## src/rtl/irq_pkg.sv

```systemverilog
`default_nettype none
// ============================================================================
//  Module      : irq_pkg
//  Description : Shared types, limits and helpers for the interrupt line
//                arbiter and its priority encoder.
//  Revision    : 1.0 - initial release
// ============================================================================
package irq_pkg;

    // Arbiter request-tracking states
    typedef enum logic [1:0] {
        IDLE    = 2'd0,
        REQ     = 2'd1,
        SERVICE = 2'd2
    } irq_state_t;

    localparam int IRQ_MAX_LINES = 32;

    // Width of a line index for an n-line arbiter
    function automatic int irq_id_w(input int n);
        return $clog2(n);
    endfunction

endpackage
`default_nettype wire

```

## src/rtl/irq_prio_enc.sv

```systemverilog
`default_nettype none
// ============================================================================
//  Module      : irq_prio_enc
//  Description : Combinational lowest-index-first priority encoder.
//  Revision    : 1.0 - initial release
// ============================================================================
module irq_prio_enc #(
    parameter int WIDTH = 16,
    parameter int IDX_W = 4
) (
    input  logic [WIDTH-1:0] vec_i,
    output logic             valid_o,
    output logic [IDX_W-1:0] idx_o
);

    // Scan from the top down so the lowest set index is the last one written
    always_comb begin
        valid_o = |vec_i;
        idx_o   = '0;
        for (int i = WIDTH - 1; i >= 0; i--) begin
            if (vec_i[i]) begin
                idx_o = IDX_W'(i);
            end
        end
    end

endmodule
`default_nettype wire

```

## src/rtl/irq_line_arbiter.sv

```systemverilog
`default_nettype none
// ============================================================================
//  Module      : irq_line_arbiter
//  Description : Latches peripheral interrupt lines as pending, applies a
//                software enable mask and presents one prioritised request,
//                tracking it through take and retire.
//  Revision    : 1.0 - initial release
// ============================================================================
module irq_line_arbiter
    import irq_pkg::*;
#(
    parameter int                 N_LINES   = 16,
    parameter logic [N_LINES-1:0] EDGE_MASK = 16'h00FF
) (
    input  logic                          clk_i,
    input  logic                          rst_i,
    input  logic [N_LINES-1:0]            irq_lines_i,
    input  logic                          mask_we_i,
    input  logic [N_LINES-1:0]            mask_wdata_i,
    input  logic                          irq_taken_i,
    input  logic                          irq_ret_i,
    output logic                          irq_req_o,
    output logic [irq_id_w(N_LINES)-1:0]  irq_id_o,
    output logic [N_LINES-1:0]            pending_o,
    output logic [N_LINES-1:0]            mask_o
);

    localparam int ID_W = irq_id_w(N_LINES);

    irq_state_t         state_q, state_d;
    logic [ID_W-1:0]    id_q, id_d;
    logic [N_LINES-1:0] pend_q, pend_d;
    logic [N_LINES-1:0] mask_q, mask_d;
    logic [N_LINES-1:0] w_elig;
    logic [N_LINES-1:0] w_elig_next;
    logic               w_win_valid;
    logic [ID_W-1:0]    w_win_idx;
    logic               w_take;

    // A take only counts while a request is actually outstanding
    assign w_take = (state_q == REQ) && irq_taken_i;
    assign mask_d = mask_we_i ? mask_wdata_i : mask_q;

    // Per-line pending logic: edge lines keep their own previous sample
    generate
        for (genvar n = 0; n < N_LINES; n++) begin : g_line
            if (EDGE_MASK[n]) begin : g_edge
                logic prev_q;
                logic w_clr;

                assign w_clr     = w_take && (id_q == ID_W'(n));
                // A new edge beats a simultaneous take-clear
                assign pend_d[n] = (irq_lines_i[n] & ~prev_q) | (pend_q[n] & ~w_clr);

                // Previous-cycle sample for rising-edge detection
                always_ff @(posedge clk_i) begin
                    if (rst_i) begin
                        prev_q <= 1'b0;
                    end else begin
                        prev_q <= irq_lines_i[n];
                    end
                end
            end else begin : g_level
                assign pend_d[n] = irq_lines_i[n];
            end
        end
    endgenerate

    // Winner selection uses the registered view; withdrawal looks at the
    // values being loaded this cycle so a drop or mask-off at t clears the
    // request at t+1 rather than t+2.
    assign w_elig      = pend_q & mask_q;
    assign w_elig_next = pend_d & mask_d;

    irq_prio_enc #(
        .WIDTH (N_LINES),
        .IDX_W (ID_W)
    ) u_prio (
        .vec_i   (w_elig),
        .valid_o (w_win_valid),
        .idx_o   (w_win_idx)
    );

    // State, latched id, pending and enable registers
    always_ff @(posedge clk_i) begin
        if (rst_i) begin
            state_q <= IDLE;
            id_q    <= '0;
            pend_q  <= '0;
            mask_q  <= '0;
        end else begin
            state_q <= state_d;
            id_q    <= id_d;
            pend_q  <= pend_d;
            mask_q  <= mask_d;
        end
    end

    // Next-state logic; the id only moves on IDLE -> REQ
    always_comb begin
        state_d = state_q;
        id_d    = id_q;
        case (state_q)
            IDLE: begin
                if (w_win_valid) begin
                    state_d = REQ;
                    id_d    = w_win_idx;
                end
            end
            REQ: begin
                if (irq_taken_i) begin
                    state_d = SERVICE;
                end else if (!w_elig_next[id_q]) begin
                    state_d = IDLE;
                end
            end
            SERVICE: begin
                if (irq_ret_i) begin
                    state_d = IDLE;
                end
            end
            default: begin
                state_d = IDLE;
            end
        endcase
    end

    assign irq_req_o = (state_q == REQ);
    assign irq_id_o  = id_q;
    assign pending_o = pend_q;
    assign mask_o    = mask_q;

endmodule
`default_nettype wire

```

## config.mk

```make
export PLATFORM = asap7
export DESIGN_NAME = irq_line_arbiter
export DESIGN_NICKNAME = d
export VERILOG_FILES = /design/src/rtl/irq_pkg.sv /design/src/rtl/irq_prio_enc.sv /design/src/rtl/irq_line_arbiter.sv
export SDC_FILE = /design/constraint.sdc
export NUM_CORES = 1
export LEC_CHECK = 0
export BUFFER_PORTS_ARGS = -buffer_cell BUFx2_ASAP7_75t_R
export CAP_MARGIN = 5
export CORE_ASPECT_RATIO = 0.5
export CORE_MARGIN = 1
export CORE_UTILIZATION = 58
export CORNER = BC
export DETAILED_ROUTE_END_ITERATION = 10
export GPL_TIMING_DRIVEN = 0
export PLACE_DENSITY = 0.85
export SYNTH_ARGS = -nofsm -noshare
export SYNTH_HDL_FRONTEND = slang
export SYNTH_SLANG_ARGS = --single-unit
```

## constraint.sdc

```tcl
# times in ps, capacitances in fF
create_clock -name clk_i -period 530 [get_ports clk_i]
set_input_delay 132.5 -clock clk_i [delete_from_list [all_inputs] [get_ports clk_i]]
set_output_delay 132.5 -clock clk_i [all_outputs]
set_load 5 [all_outputs]
```

==> out/metrics.cfg, run 1 <==
[status]
outcome=completed

[min_path]
min_delay_path_depth=2
min_from=g_line[1].g_edge.prev_q
holdPathEnd=pending_o[1]
hp-class=reg -> reg

[timing]
final.setup_skew_ps=2.73
finalHoldViolCount=0
rsz0062_at_grt=false
setup_violations=0
slew_headroom_pct=85.2
slew_viol_final=0
whs_ps=42.4
fin_crit_ps=288
max_freq_mhz=3470
fin_crit_sh_pct=54.3
finalSetupTns_ps=0
setup_ws_ps=242
worst_pin_slew_ps=47.4

[clocking]
cts.repair.resized=0
htree_levels=2
clockRootBuffer=BUFx4
hold_buffers=0
cts_buffers=5
clk_latency_ps=43
cts_buffer_depth=2
path_clk_slew_ps=20
cts_tree=done
postCtsSetupRepairBufs=0
clock_sinks=46

[global_routing]
grt_pass1_wl_mm=1.29
globalRouteOverflowTotal=0
grt_use_total_pct=10.5
grt_max_degree=14
grt_pass1_vias=2815

[synth]
synth_comb_area_leader=simple AND/OR/NAND/NOR gates
synth-adder-area-share_pct=0
yosysUniqueCellTypes=32
synth-seq-cells=46
syn_nets=322
synthSimpleGateAreaFrac_pct=27.9
syn_inst=285
syn_avg_cell_area_um2=0.123
synth_xor_area_share_pct=0
synth_area_um2=35.2
synth_warnings=1
synth_compound_area_share_pct=24.8
ys_seq_area_share_pct=38.2

[route]
avgRoutedWirePerCell_um=2.05
drc_errors=0
first_pass_iters=4
dr_total_vias=2920
drtIter0Drc=57
via_per_inst=7.23
antenna_left=0
routed_wl_um=827

[worst_setup_path]
worstPathRequired_ps=398
endpoint_kind=output port
crit_type=reg -> out
slowest_stage=DFFHQNx1
path_cells=INVx1, AND2x2, BUFx2
max_stage_delay_ps=52
r2r-end=irq_id_o[0]
crit_fanout=5
worst_ep_arrival_time_ps=155
path_buf_inv=2
critPathLaunchType=register
ff2ff_setup_slack_ps=342
cpLargestDelayFamily=flip-flops
worstReg2RegStart=pending_o[7]
rr_worst_depth=6

[flow_run]
drv_cap=0

[finish]
n_antenna_cell=0
final_cell_mix=78 x BUFx2, 46 x DFFHQNx1, 45 x INVx1, 36 x NAND2x1, 24 x OA21x2
layout_commonest_cell=BUFx2
final_net_count=400
layout-drive-gt1-share_pct=44.5
synthToLayoutAreaGrowth_pct=20.1
finalNonFillerCells=404
nFillCells=353

[die]
die-area_um2=97.6
pin_count=74
die_y_um=7.51
die_x_um=13.0
initial_core_util_pct=59.4
design.core.area_um2=59.2
rows=20

[place]
port_buffers=71
pre_cts_ws_ps=249
dp.cells=396
hpwl_um=667
place.gp.congestion=0.615

[pwr]
irDropWorstVdd_mv=3.26
powerDensity_mw_per_mm2=7580
leakagePower_nw=25.7

cells by family (layout without fill, tap and decap cells):
| logic type | after synthesis | count (layout) |
|---|---|---|
| compound gates | 75 | 75 |
| simple gates | 106 | 106 |
| flops | 46 | 46 |
| buf+inv | 58 | 137 |
worst max path at each step:
stage / endpoint / depth (start not counted) / slack (ps) / startpoint
6_report: irq_req_o / 3 / 242 / state_q[0]
5_1_grt: irq_req_o / 3 / 239 / state_q[0]
4_1_cts: irq_req_o / 3 / 243 / state_q[0]
3_5_place_dp: state_q[0] / 7 / 249 / mask_we_i
3_3_place_gp: state_q[0] / 7 / 250 / mask_we_i
2_1_floorplan: state_q[0] / 7 / 258 / mask_we_i
stage by stage:
stage               util (%)  area (um^2)  power (mW)
global placement        70.1         41.5       0.252
global route            71.3         42.2       0.328
CTS                     71.3         42.2       0.321
finish                  71.3         42.2       0.320
detailed placement      70.1         41.5       0.254
floorplan                  -         35.2       0.229
registers in the layout, summed over array words and instances, names as in the netlist:
signal	flops
mask_o	16
state_q	2
irq_id_o	4
g_line.g_edge.prev_q	8
pending_o	16
worst register-to-register path: stages, from the launching register on:
cell and delay (ps):
DFFHQNx1 48, OA22x2 30, AO32x1 23, AO221x1 24
AO21x1 20, AO221x1 24, AOI21x1 9
synth_stat cells:
cell	n	area (um^2)
AO32x1	2	0.233
BUFx4f	1	0.117
BUFx2	5	0.365
AO21x1	11	0.962
NAND2x1	36	3.15
OAI22x1	1	0.146
AND4x1	4	0.408
OA33x2	8	1.17
AO221x1	3	0.437
NAND3x1	2	0.321
NOR2x1	22	1.92
AOI21x1	12	1.40
BUFx12f	1	0.262
AND5x2	1	0.292
AND5x1	2	0.233
INVx2	2	0.117
BUFx6f	1	0.146
DFFHQNx1	46	13.4
AO21x2	1	0.102
OR3x1	10	0.875
BUFx3	3	0.262
OA22x2	5	0.729
OA21x2	24	2.45
OA211x2	4	0.467
AND2x2	20	1.75
OR2x2	5	0.437
AOI221x1	1	0.204
NAND2x2	1	0.146
OA222x2	1	0.175
OAI21x1	2	0.233
AND3x1	3	0.262
INVx1	45	1.97
layer usage:
metal,GRT usage [%],vias to the layer above,wire length (um)
M4,3.79,54,119
M5,3.75,0,40
M1,-,1108,-
M2,23.1,1517,289
M6,0,0,0
M7,0,-,0
M3,20.7,241,378
power by group:
group / switching (mW) / total, mW / internal (mW)
logic: 0.0547 / 0.0986 / 0.0439
registers: 0.0105 / 0.151 / 0.141
clock network: 0.0419 / 0.0704 / 0.0285
total: 0.107 / 0.320 / 0.213
final cells by class:
cell class / instances / area [um^2] / area share (%)
inverters: 47 / 2.08 / 4.94
multi-input cells: 181 / 18.5 / 43.8
plain buffers: 11 / 1.15 / 2.73
clock buffers: 7 / 0.656 / 1.55
well taps: 40 / 1.17 / 2.76
flip-flops and latches: 46 / 13.4 / 31.8
clock inverters: 1 / 0.0729 / 0.173
repair buffers: 71 / 5.18 / 12.3
(Power assumes the default switching activity.)
==> run 2: changes to the inputs <==
- ABC_AREA: unset -> 1
- CORE_UTILIZATION: 58 -> 54
- PLACE_DENSITY: 0.85 -> 0.8
- clock period: 530 -> 290 ps (I/O delays scaled with it)
==> out/metrics.cfg, run 2 <==
[status]
outcome=completed  ; unchanged

[global_routing]
grt_max_degree=13  ; was 14
grt_pass1_wl_mm=1.16  ; was 1.29 mm
grt_pass1_vias=2670  ; was 2815
globalRouteOverflowTotal=0  ; unchanged
grt_use_total_pct=8.72  ; was 10.5%

[route]
drc_errors=0  ; unchanged
first_pass_iters=4  ; unchanged
m3_length_um=317  ; was 378 um
via_per_inst=6.19  ; was 7.23
m2_length_um=285  ; was 289 um
avgRoutedWirePerCell_um=1.72  ; was 2.05 um
dr_total_vias=2580  ; was 2920
drtIter0Drc=29  ; was 57
m4WireLength_um=68  ; was 119 um
antenna_left=0  ; unchanged
routed_wl_um=716  ; was 827 um

[clocking]
clockRootBuffer=BUFx4  ; unchanged
hold_buffers=0  ; unchanged
cts_buffer_depth=2  ; unchanged
path_clk_slew_ps=19  ; was 20 ps
postCtsSetupRepairBufs=0  ; unchanged
htree_levels=2  ; unchanged
clock_sinks=46  ; unchanged
cts.repair.resized=0  ; unchanged
cts_buffers=5  ; unchanged
cts_tree=done  ; unchanged
clk_latency_ps=42  ; was 43 ps

[timing]
fin_crit_sh_pct=71.6
finalSetupTns_ps=0  ; unchanged
setup_violations=0  ; unchanged
fin_crit_ps=208
slew_headroom_pct=82.7  ; was 85.2%
worst_pin_slew_ps=55.2  ; was 47.4 ps
max_freq_mhz=4810
whs_ps=40.5  ; was 42.4 ps
rsz0062_at_grt=false  ; unchanged
slew_viol_final=0  ; unchanged
finalHoldViolCount=0  ; unchanged
final.setup_skew_ps=2.61  ; was 2.73 ps

[worst_setup_path]
path_buf_inv=2  ; unchanged
ff2ff_setup_slack_ps=87  ; was 342 ps
worstReg2RegStart=pending_o[2]  ; was pending_o[7]
cp_num_cells=3  ; unchanged
crit_start=state_q[1]  ; was state_q[0]
crit_type=reg -> out  ; unchanged
r2r-end=irq_id_o[1]  ; was irq_id_o[0]
slowest_stage=DFFHQNx1  ; unchanged
worstPathRequired_ps=218  ; was 398 ps
endpoint_kind=output port  ; unchanged
critPathLaunchType=register  ; unchanged
path_cells=INVx1, NOR2x1, BUFx2  ; was INVx1, AND2x2, BUFx2
rr_worst_depth=8  ; was 6
crit_fanout=4  ; was 5
crit_path_end=irq_req_o  ; unchanged
cpLargestDelayFamily=flip-flops  ; unchanged
max_stage_delay_ps=46  ; was 52 ps
worst_ep_arrival_time_ps=135  ; was 155 ps

[die]
die-area_um2=105  ; was 97.6 um^2
pin_count=74  ; unchanged
design.core.area_um2=64.9  ; was 59.2 um^2
initial_core_util_pct=55.3  ; was 59.4%
die_x_um=13.5  ; was 13.0 um
die_y_um=7.76  ; was 7.51 um
rows=21  ; was 20

[pwr]
powerDensity_mw_per_mm2=13200  ; was 7580 mW/mm^2
leakagePower_nw=27.1  ; was 25.7 nW
irDropWorstVdd_mv=4.25  ; was 3.26 mV
power.total_uw=565  ; was 320 uW

[place]
hpwl_um=589  ; was 667 um
place.gp.congestion=0.527  ; was 0.615
port_buffers=71  ; unchanged

[finish]
nFillCells=381  ; was 353
layout_commonest_cell=BUFx2  ; unchanged
final_cell_mix=78 x BUFx2, 46 x DFFHQNx1, 40 x AND2x2, 32 x NOR2x1, 31 x NAND2x1  ; was 78 x BUFx2, 46 x DFFHQNx1, 45 x INVx1, 36 x NAND2x1, 24 x OA21x2
synthToLayoutAreaGrowth_pct=19.7  ; was 20.1%
layout-drive-gt1-share_pct=45.6  ; was 44.5%
n_antenna_cell=0  ; unchanged
final_net_count=412  ; was 400

[synth]
synth_top_area_share_pct=37.4  ; was 38.2%
synth_area_um2=35.9  ; was 35.2 um^2
syn_avg_cell_area_um2=0.121  ; was 0.123 um^2
synth_ff_type=DFFHQNx1  ; unchanged
yosysUniqueCellTypes=24  ; was 32
synth_common_cells=46 x DFFHQNx1, 40 x AND2x2, 32 x NOR2x1  ; was 46 x DFFHQNx1, 45 x INVx1, 36 x NAND2x1
synth_top_cell_by_area=DFFHQNx1  ; unchanged
syn_inst=297  ; was 285
ys_seq_area_share_pct=37.4  ; was 38.2%
syn_nets=334  ; was 322
synth_warnings=1  ; unchanged
synth_most_common_cell=DFFHQNx1  ; unchanged
synth-seq-cells=46  ; unchanged
yosys-top-cells-area=DFFHQNx1 37%, AND2x2 9.8%, NOR2x1 7.8%, NAND2x1 7.6%, OAI21x1 6.5%  ; was DFFHQNx1 38%, NAND2x1 9.0%, OA21x2 7.0%, INVx1 5.6%, NOR2x1 5.5%
synthArstFlopShare_pct=0  ; unchanged

[min_path]
hp-class=in -> reg  ; was reg -> reg
min_from=irq_lines_i[3]  ; was g_line[1].g_edge.prev_q

[flow_run]
drv_cap=0  ; unchanged

## run 2: cell count changes in the layout (fill, tap and decap cells not counted), sizes merged, moves of 4 or more
cell / delta
AND4: -4
AND3: +10
OAI21: +18
NOR2: +13
AO21: +7
OR2: -5
OA33: -8
OA22: -5
OR3: -10
AND2: +22
OA21: -15
## run 2: report_power, final
| group | internal, mW | switching [mW] | leakage [nW] |
|---|---|---|---|
| clock network | 0.0505 | 0.0732 | 0.468 |
| logic | 0.0700 | 0.0986 | 19.2 |
| registers | 0.256 | 0.0172 | 7.39 |
| total | 0.376 | 0.189 | 27.1 |
## run 2: logic make-up (layout without fill, tap and decap cells)
| family | after synthesis | after routing | share of synthesized area, % |
|---|---|---|---|
| and+or+nand+nor | 127 | 127 | 32.6 |
| buffers and inverters | 57 | 135 | 9.91 |
| DFF | 46 | 46 | 37.4 |
| AOI/OAI and AO/OA | 67 | 67 | 20.1 |
## run 2: metal layers
| metal | up-vias | track usage (%) | part of all wire [%] |
|---|---|---|---|
| M6 | 0 | 0 | 0 |
| M4 | 52 | 2.91 | 9.5 |
| M3 | 144 | 17.1 | 44 |
| M7 | - | 0 | 0 |
| M1 | 1074 | - | - |
| M5 | 0 | 3.71 | 6.3 |
| M2 | 1310 | 19.1 | 40 |
## run 2: layout make-up
cell class | count | area (um^2) | area share (%)
multi-input combinational | 194 | 18.9 | 44.0
sequential | 46 | 13.4 | 31.2
timing repair buffer | 71 | 5.18 | 12.1
inverter | 49 | 2.64 | 6.15
tap | 42 | 1.22 | 2.85
buffer | 8 | 0.919 | 2.14
clock buffer | 7 | 0.656 | 1.53
## run 2: through the flow
step	worst slack, ps	util (%)	instance area, um^2	std cells
3_5_place_dp	67.3	65.1	42.3	410
3_3_place_gp	67.5	65.1	42.3	410
2_1_floorplan	76.1	-	35.9	297
5_1_grt	77.8	66.1	42.9	417
6_report	82.2	66.1	42.9	417
4_1_cts	82.5	66.1	42.9	417
## run 2: worst min-delay path by stage
| stage | slack [ps] | cells past startpoint | endpoint |
|---|---|---|---|
| after floorplan | 40 | 2 | pending_o[5] |
| after global placement | 41 | 2 | pending_o[5] |
| after detailed placement | 42 | 2 | pending_o[5] |
| after CTS | 41 | 2 | g_line[3].g_edge.prev_q |
| after global routing | 39 | 2 | g_line[0].g_edge.prev_q |
| final | 40 | 2 | g_line[3].g_edge.prev_q |
==> run 3: changes to the inputs <==
- ABC_AREA: 1 -> 0
- CORE_UTILIZATION: 54 -> 48
- PLACE_DENSITY: 0.8 -> 0.75
- clock period: 290 -> 175 ps (I/O delays scaled with it)
==> out/metrics.cfg, run 3 (synthesis gave the netlist of run 1 again) <==
[route]
via_per_inst=6.95  ; was 6.19
dr_total_vias=2967  ; was 2580
m3_length_um=368  ; was 317 um
antenna_left=0  ; unchanged
m2_length_um=320  ; was 285 um
first_pass_iters=4  ; unchanged
drtIter0Drc=79  ; was 29
routed_wl_um=843  ; was 716 um
m4WireLength_um=100  ; was 68 um
drc_errors=0  ; unchanged
avgRoutedWirePerCell_um=1.97  ; was 1.72 um

[timing]
finalHoldViolCount=0  ; unchanged
setup_violations=0  ; unchanged
fin_crit_sh_pct=99.9
rsz0062_at_grt=true  ; was false
slew_viol_final=0  ; unchanged
slew_headroom_pct=85.4  ; was 82.7%
fin_crit_ps=175
max_freq_mhz=5720
worst_pin_slew_ps=46.7  ; was 55.2 ps
final.setup_skew_ps=2.82  ; was 2.61 ps

[finish]
final_cell_mix=68 x BUFx2, 44 x DFFHQNx1, 43 x INVx1, 34 x NAND2x1  ; was 78 x BUFx2, 46 x DFFHQNx1, 40 x AND2x2, 32 x NOR2x1, 31 x NAND2x1
fin_util_pct=63.0  ; was 66.1%
layout-drive-gt1-share_pct=48.8  ; was 45.6%
n_antenna_cell=0  ; unchanged
layout_commonest_cell=BUFx2  ; unchanged
synthToLayoutAreaGrowth_pct=28.2  ; was 19.7%
stdcell_area_um2=45.1  ; was 42.9 um^2
final_net_count=421  ; was 412

[global_routing]
grt_max_degree=13  ; unchanged
globalRouteOverflowTotal=0  ; unchanged
grt_use_total_pct=9.18  ; was 8.72%
grt_pass1_vias=2857  ; was 2670
grt_pass1_wl_mm=1.32  ; was 1.16 mm

[worst_setup_path]
rr_worst_depth=5  ; was 8
r2r-end=irq_id_o[0]  ; was irq_id_o[1]
critPathLaunchType=register  ; unchanged
endpoint_kind=register  ; was output port
crit_type=reg -> reg  ; was reg -> out
worstReg2RegStart=mask_o[10]  ; was pending_o[2]
worstPathRequired_ps=207  ; was 218 ps
ff2ff_setup_slack_ps=0.1  ; was 87 ps
crit_fanout=6  ; was 4
worst_ep_arrival_time_ps=207  ; was 135 ps

[pwr]
swShare_pct=32.7  ; was 33.4%
leakagePower_nw=29.6  ; was 27.1 nW
p_sw_uw=329  ; was 189 uW
p_int_uw=678  ; was 376 uW
pwr-share-comb_pct=34.9  ; was 29.8%
p_seq_share_pct=44.9  ; was 48.3%
powerDensity_mw_per_mm2=22400  ; was 13200 mW/mm^2
p_clk_share_pct=20.3  ; was 21.9%
power.total_mw=1.01  ; was 565 uW
irDropWorstVdd_mv=8.72  ; was 4.25 mV

[place]
placed_area_um2=41.9  ; was 42.3 um^2
hpwl_um=655  ; was 589 um
place.gp.congestion=0.605  ; was 0.527
port_buffers=71  ; unchanged

[die]
design.core.area_um2=71.5  ; was 64.9 um^2
die_y_um=8.05  ; was 7.76 um
rows=22  ; was 21
pin_count=74  ; unchanged
initial_core_util_pct=49.1  ; was 55.3%
die_x_um=14.1  ; was 13.5 um
die-area_um2=114  ; was 105 um^2

[clocking]
clk_latency_ps=44  ; was 42 ps
cts_buffers=5  ; unchanged
clock_sinks=46  ; unchanged
cts_tree=done  ; unchanged
clockRootBuffer=BUFx4  ; unchanged
path_clk_slew_ps=19  ; about the same
cts_buffer_depth=2  ; unchanged
htree_levels=2  ; unchanged

[flow_run]
drv_cap=0  ; unchanged

[min_path]
min_from=irq_lines_i[9]  ; was irq_lines_i[3]
hp-class=in -> reg  ; unchanged
min_delay_path_depth=2  ; unchanged
holdPathEnd=pending_o[9]  ; was g_line[3].g_edge.prev_q

[status]
outcome=completed  ; unchanged

==> run 3: layer usage <==
metal	vias to the layer above	part of all wire (%)	track usage, %
M6	0	0.24	0
M5	4	6.0	3.98
M3	207	44	17.0
M4	65	12	3.50
M7	-	0	0
M1	1148	-	-
M2	1543	38	20.7
==> run 3: critical path, cell delays in order (launching register included) <==
cell      delay, ps
DFFHQNx1         48
OA22x2           27
AND5x2           24
AO21x2           26
AO221x1          27
AOI21x1           9
==> run 3: layout make-up <==
cell class / count / area, um^2
Buffer: 11 / 1.59
Clock buffer: 6 / 0.627
Fill cell: 401 / 26.5
Inverter: 47 / 2.14
Multi-Input combinational cell: 181 / 18.6
Sequential cell: 46 / 13.4
Tap cell: 44 / 1.28
Timing Repair Buffer: 92 / 7.36
==> run 3: how the worst max path moves through the flow <==
stage | from | to | slack (ps) | depth (start not counted)
after floorplan | mask_we_i | state_q[0] | -3 | 8
after global placement | mask_we_i | state_q[0] | -11 | 8
after detailed placement | mask_we_i | state_q[0] | -12 | 8
after CTS | state_q[1] | irq_req_o | -4 | 2
after global routing | pending_o[5] | irq_id_o[0] | -3 | 6
final | mask_o[10] | irq_id_o[0] | 0.1 | 5
==> run 3: power groups by stage <==
stage	combinational, mW	sequential, mW	clock [mW]
after floorplan	0.230	0.466	0
after global placement	0.298	0.470	0
after detailed placement	0.299	0.471	0
after CTS	0.328	0.452	0.207
after global routing	0.363	0.453	0.218
final	0.351	0.452	0.204
==> run 3: repair_timing <==
item	CTS	global route
endpoints found under the setup margin	8	13
pin swaps	3	6
setup buffers	12	9
gates resized for setup	10	10
hold buffers	0	0
==> run 3: through the flow <==
stage | TNS, ps | cells | setup WS [ps] | hold WS (ps)
final | 0 | 427 | 0.133 | 12.2
after floorplan | -2.85 | 285 | -2.85 | 41.6
after global placement | -30.2 | 400 | -10.9 | 43.4
after CTS | -3.66 | 418 | -3.66 | 13.2
after global routing | -5.85 | 427 | -3.39 | 11.2
after detailed placement | -31.6 | 400 | -12.3 | 44.0
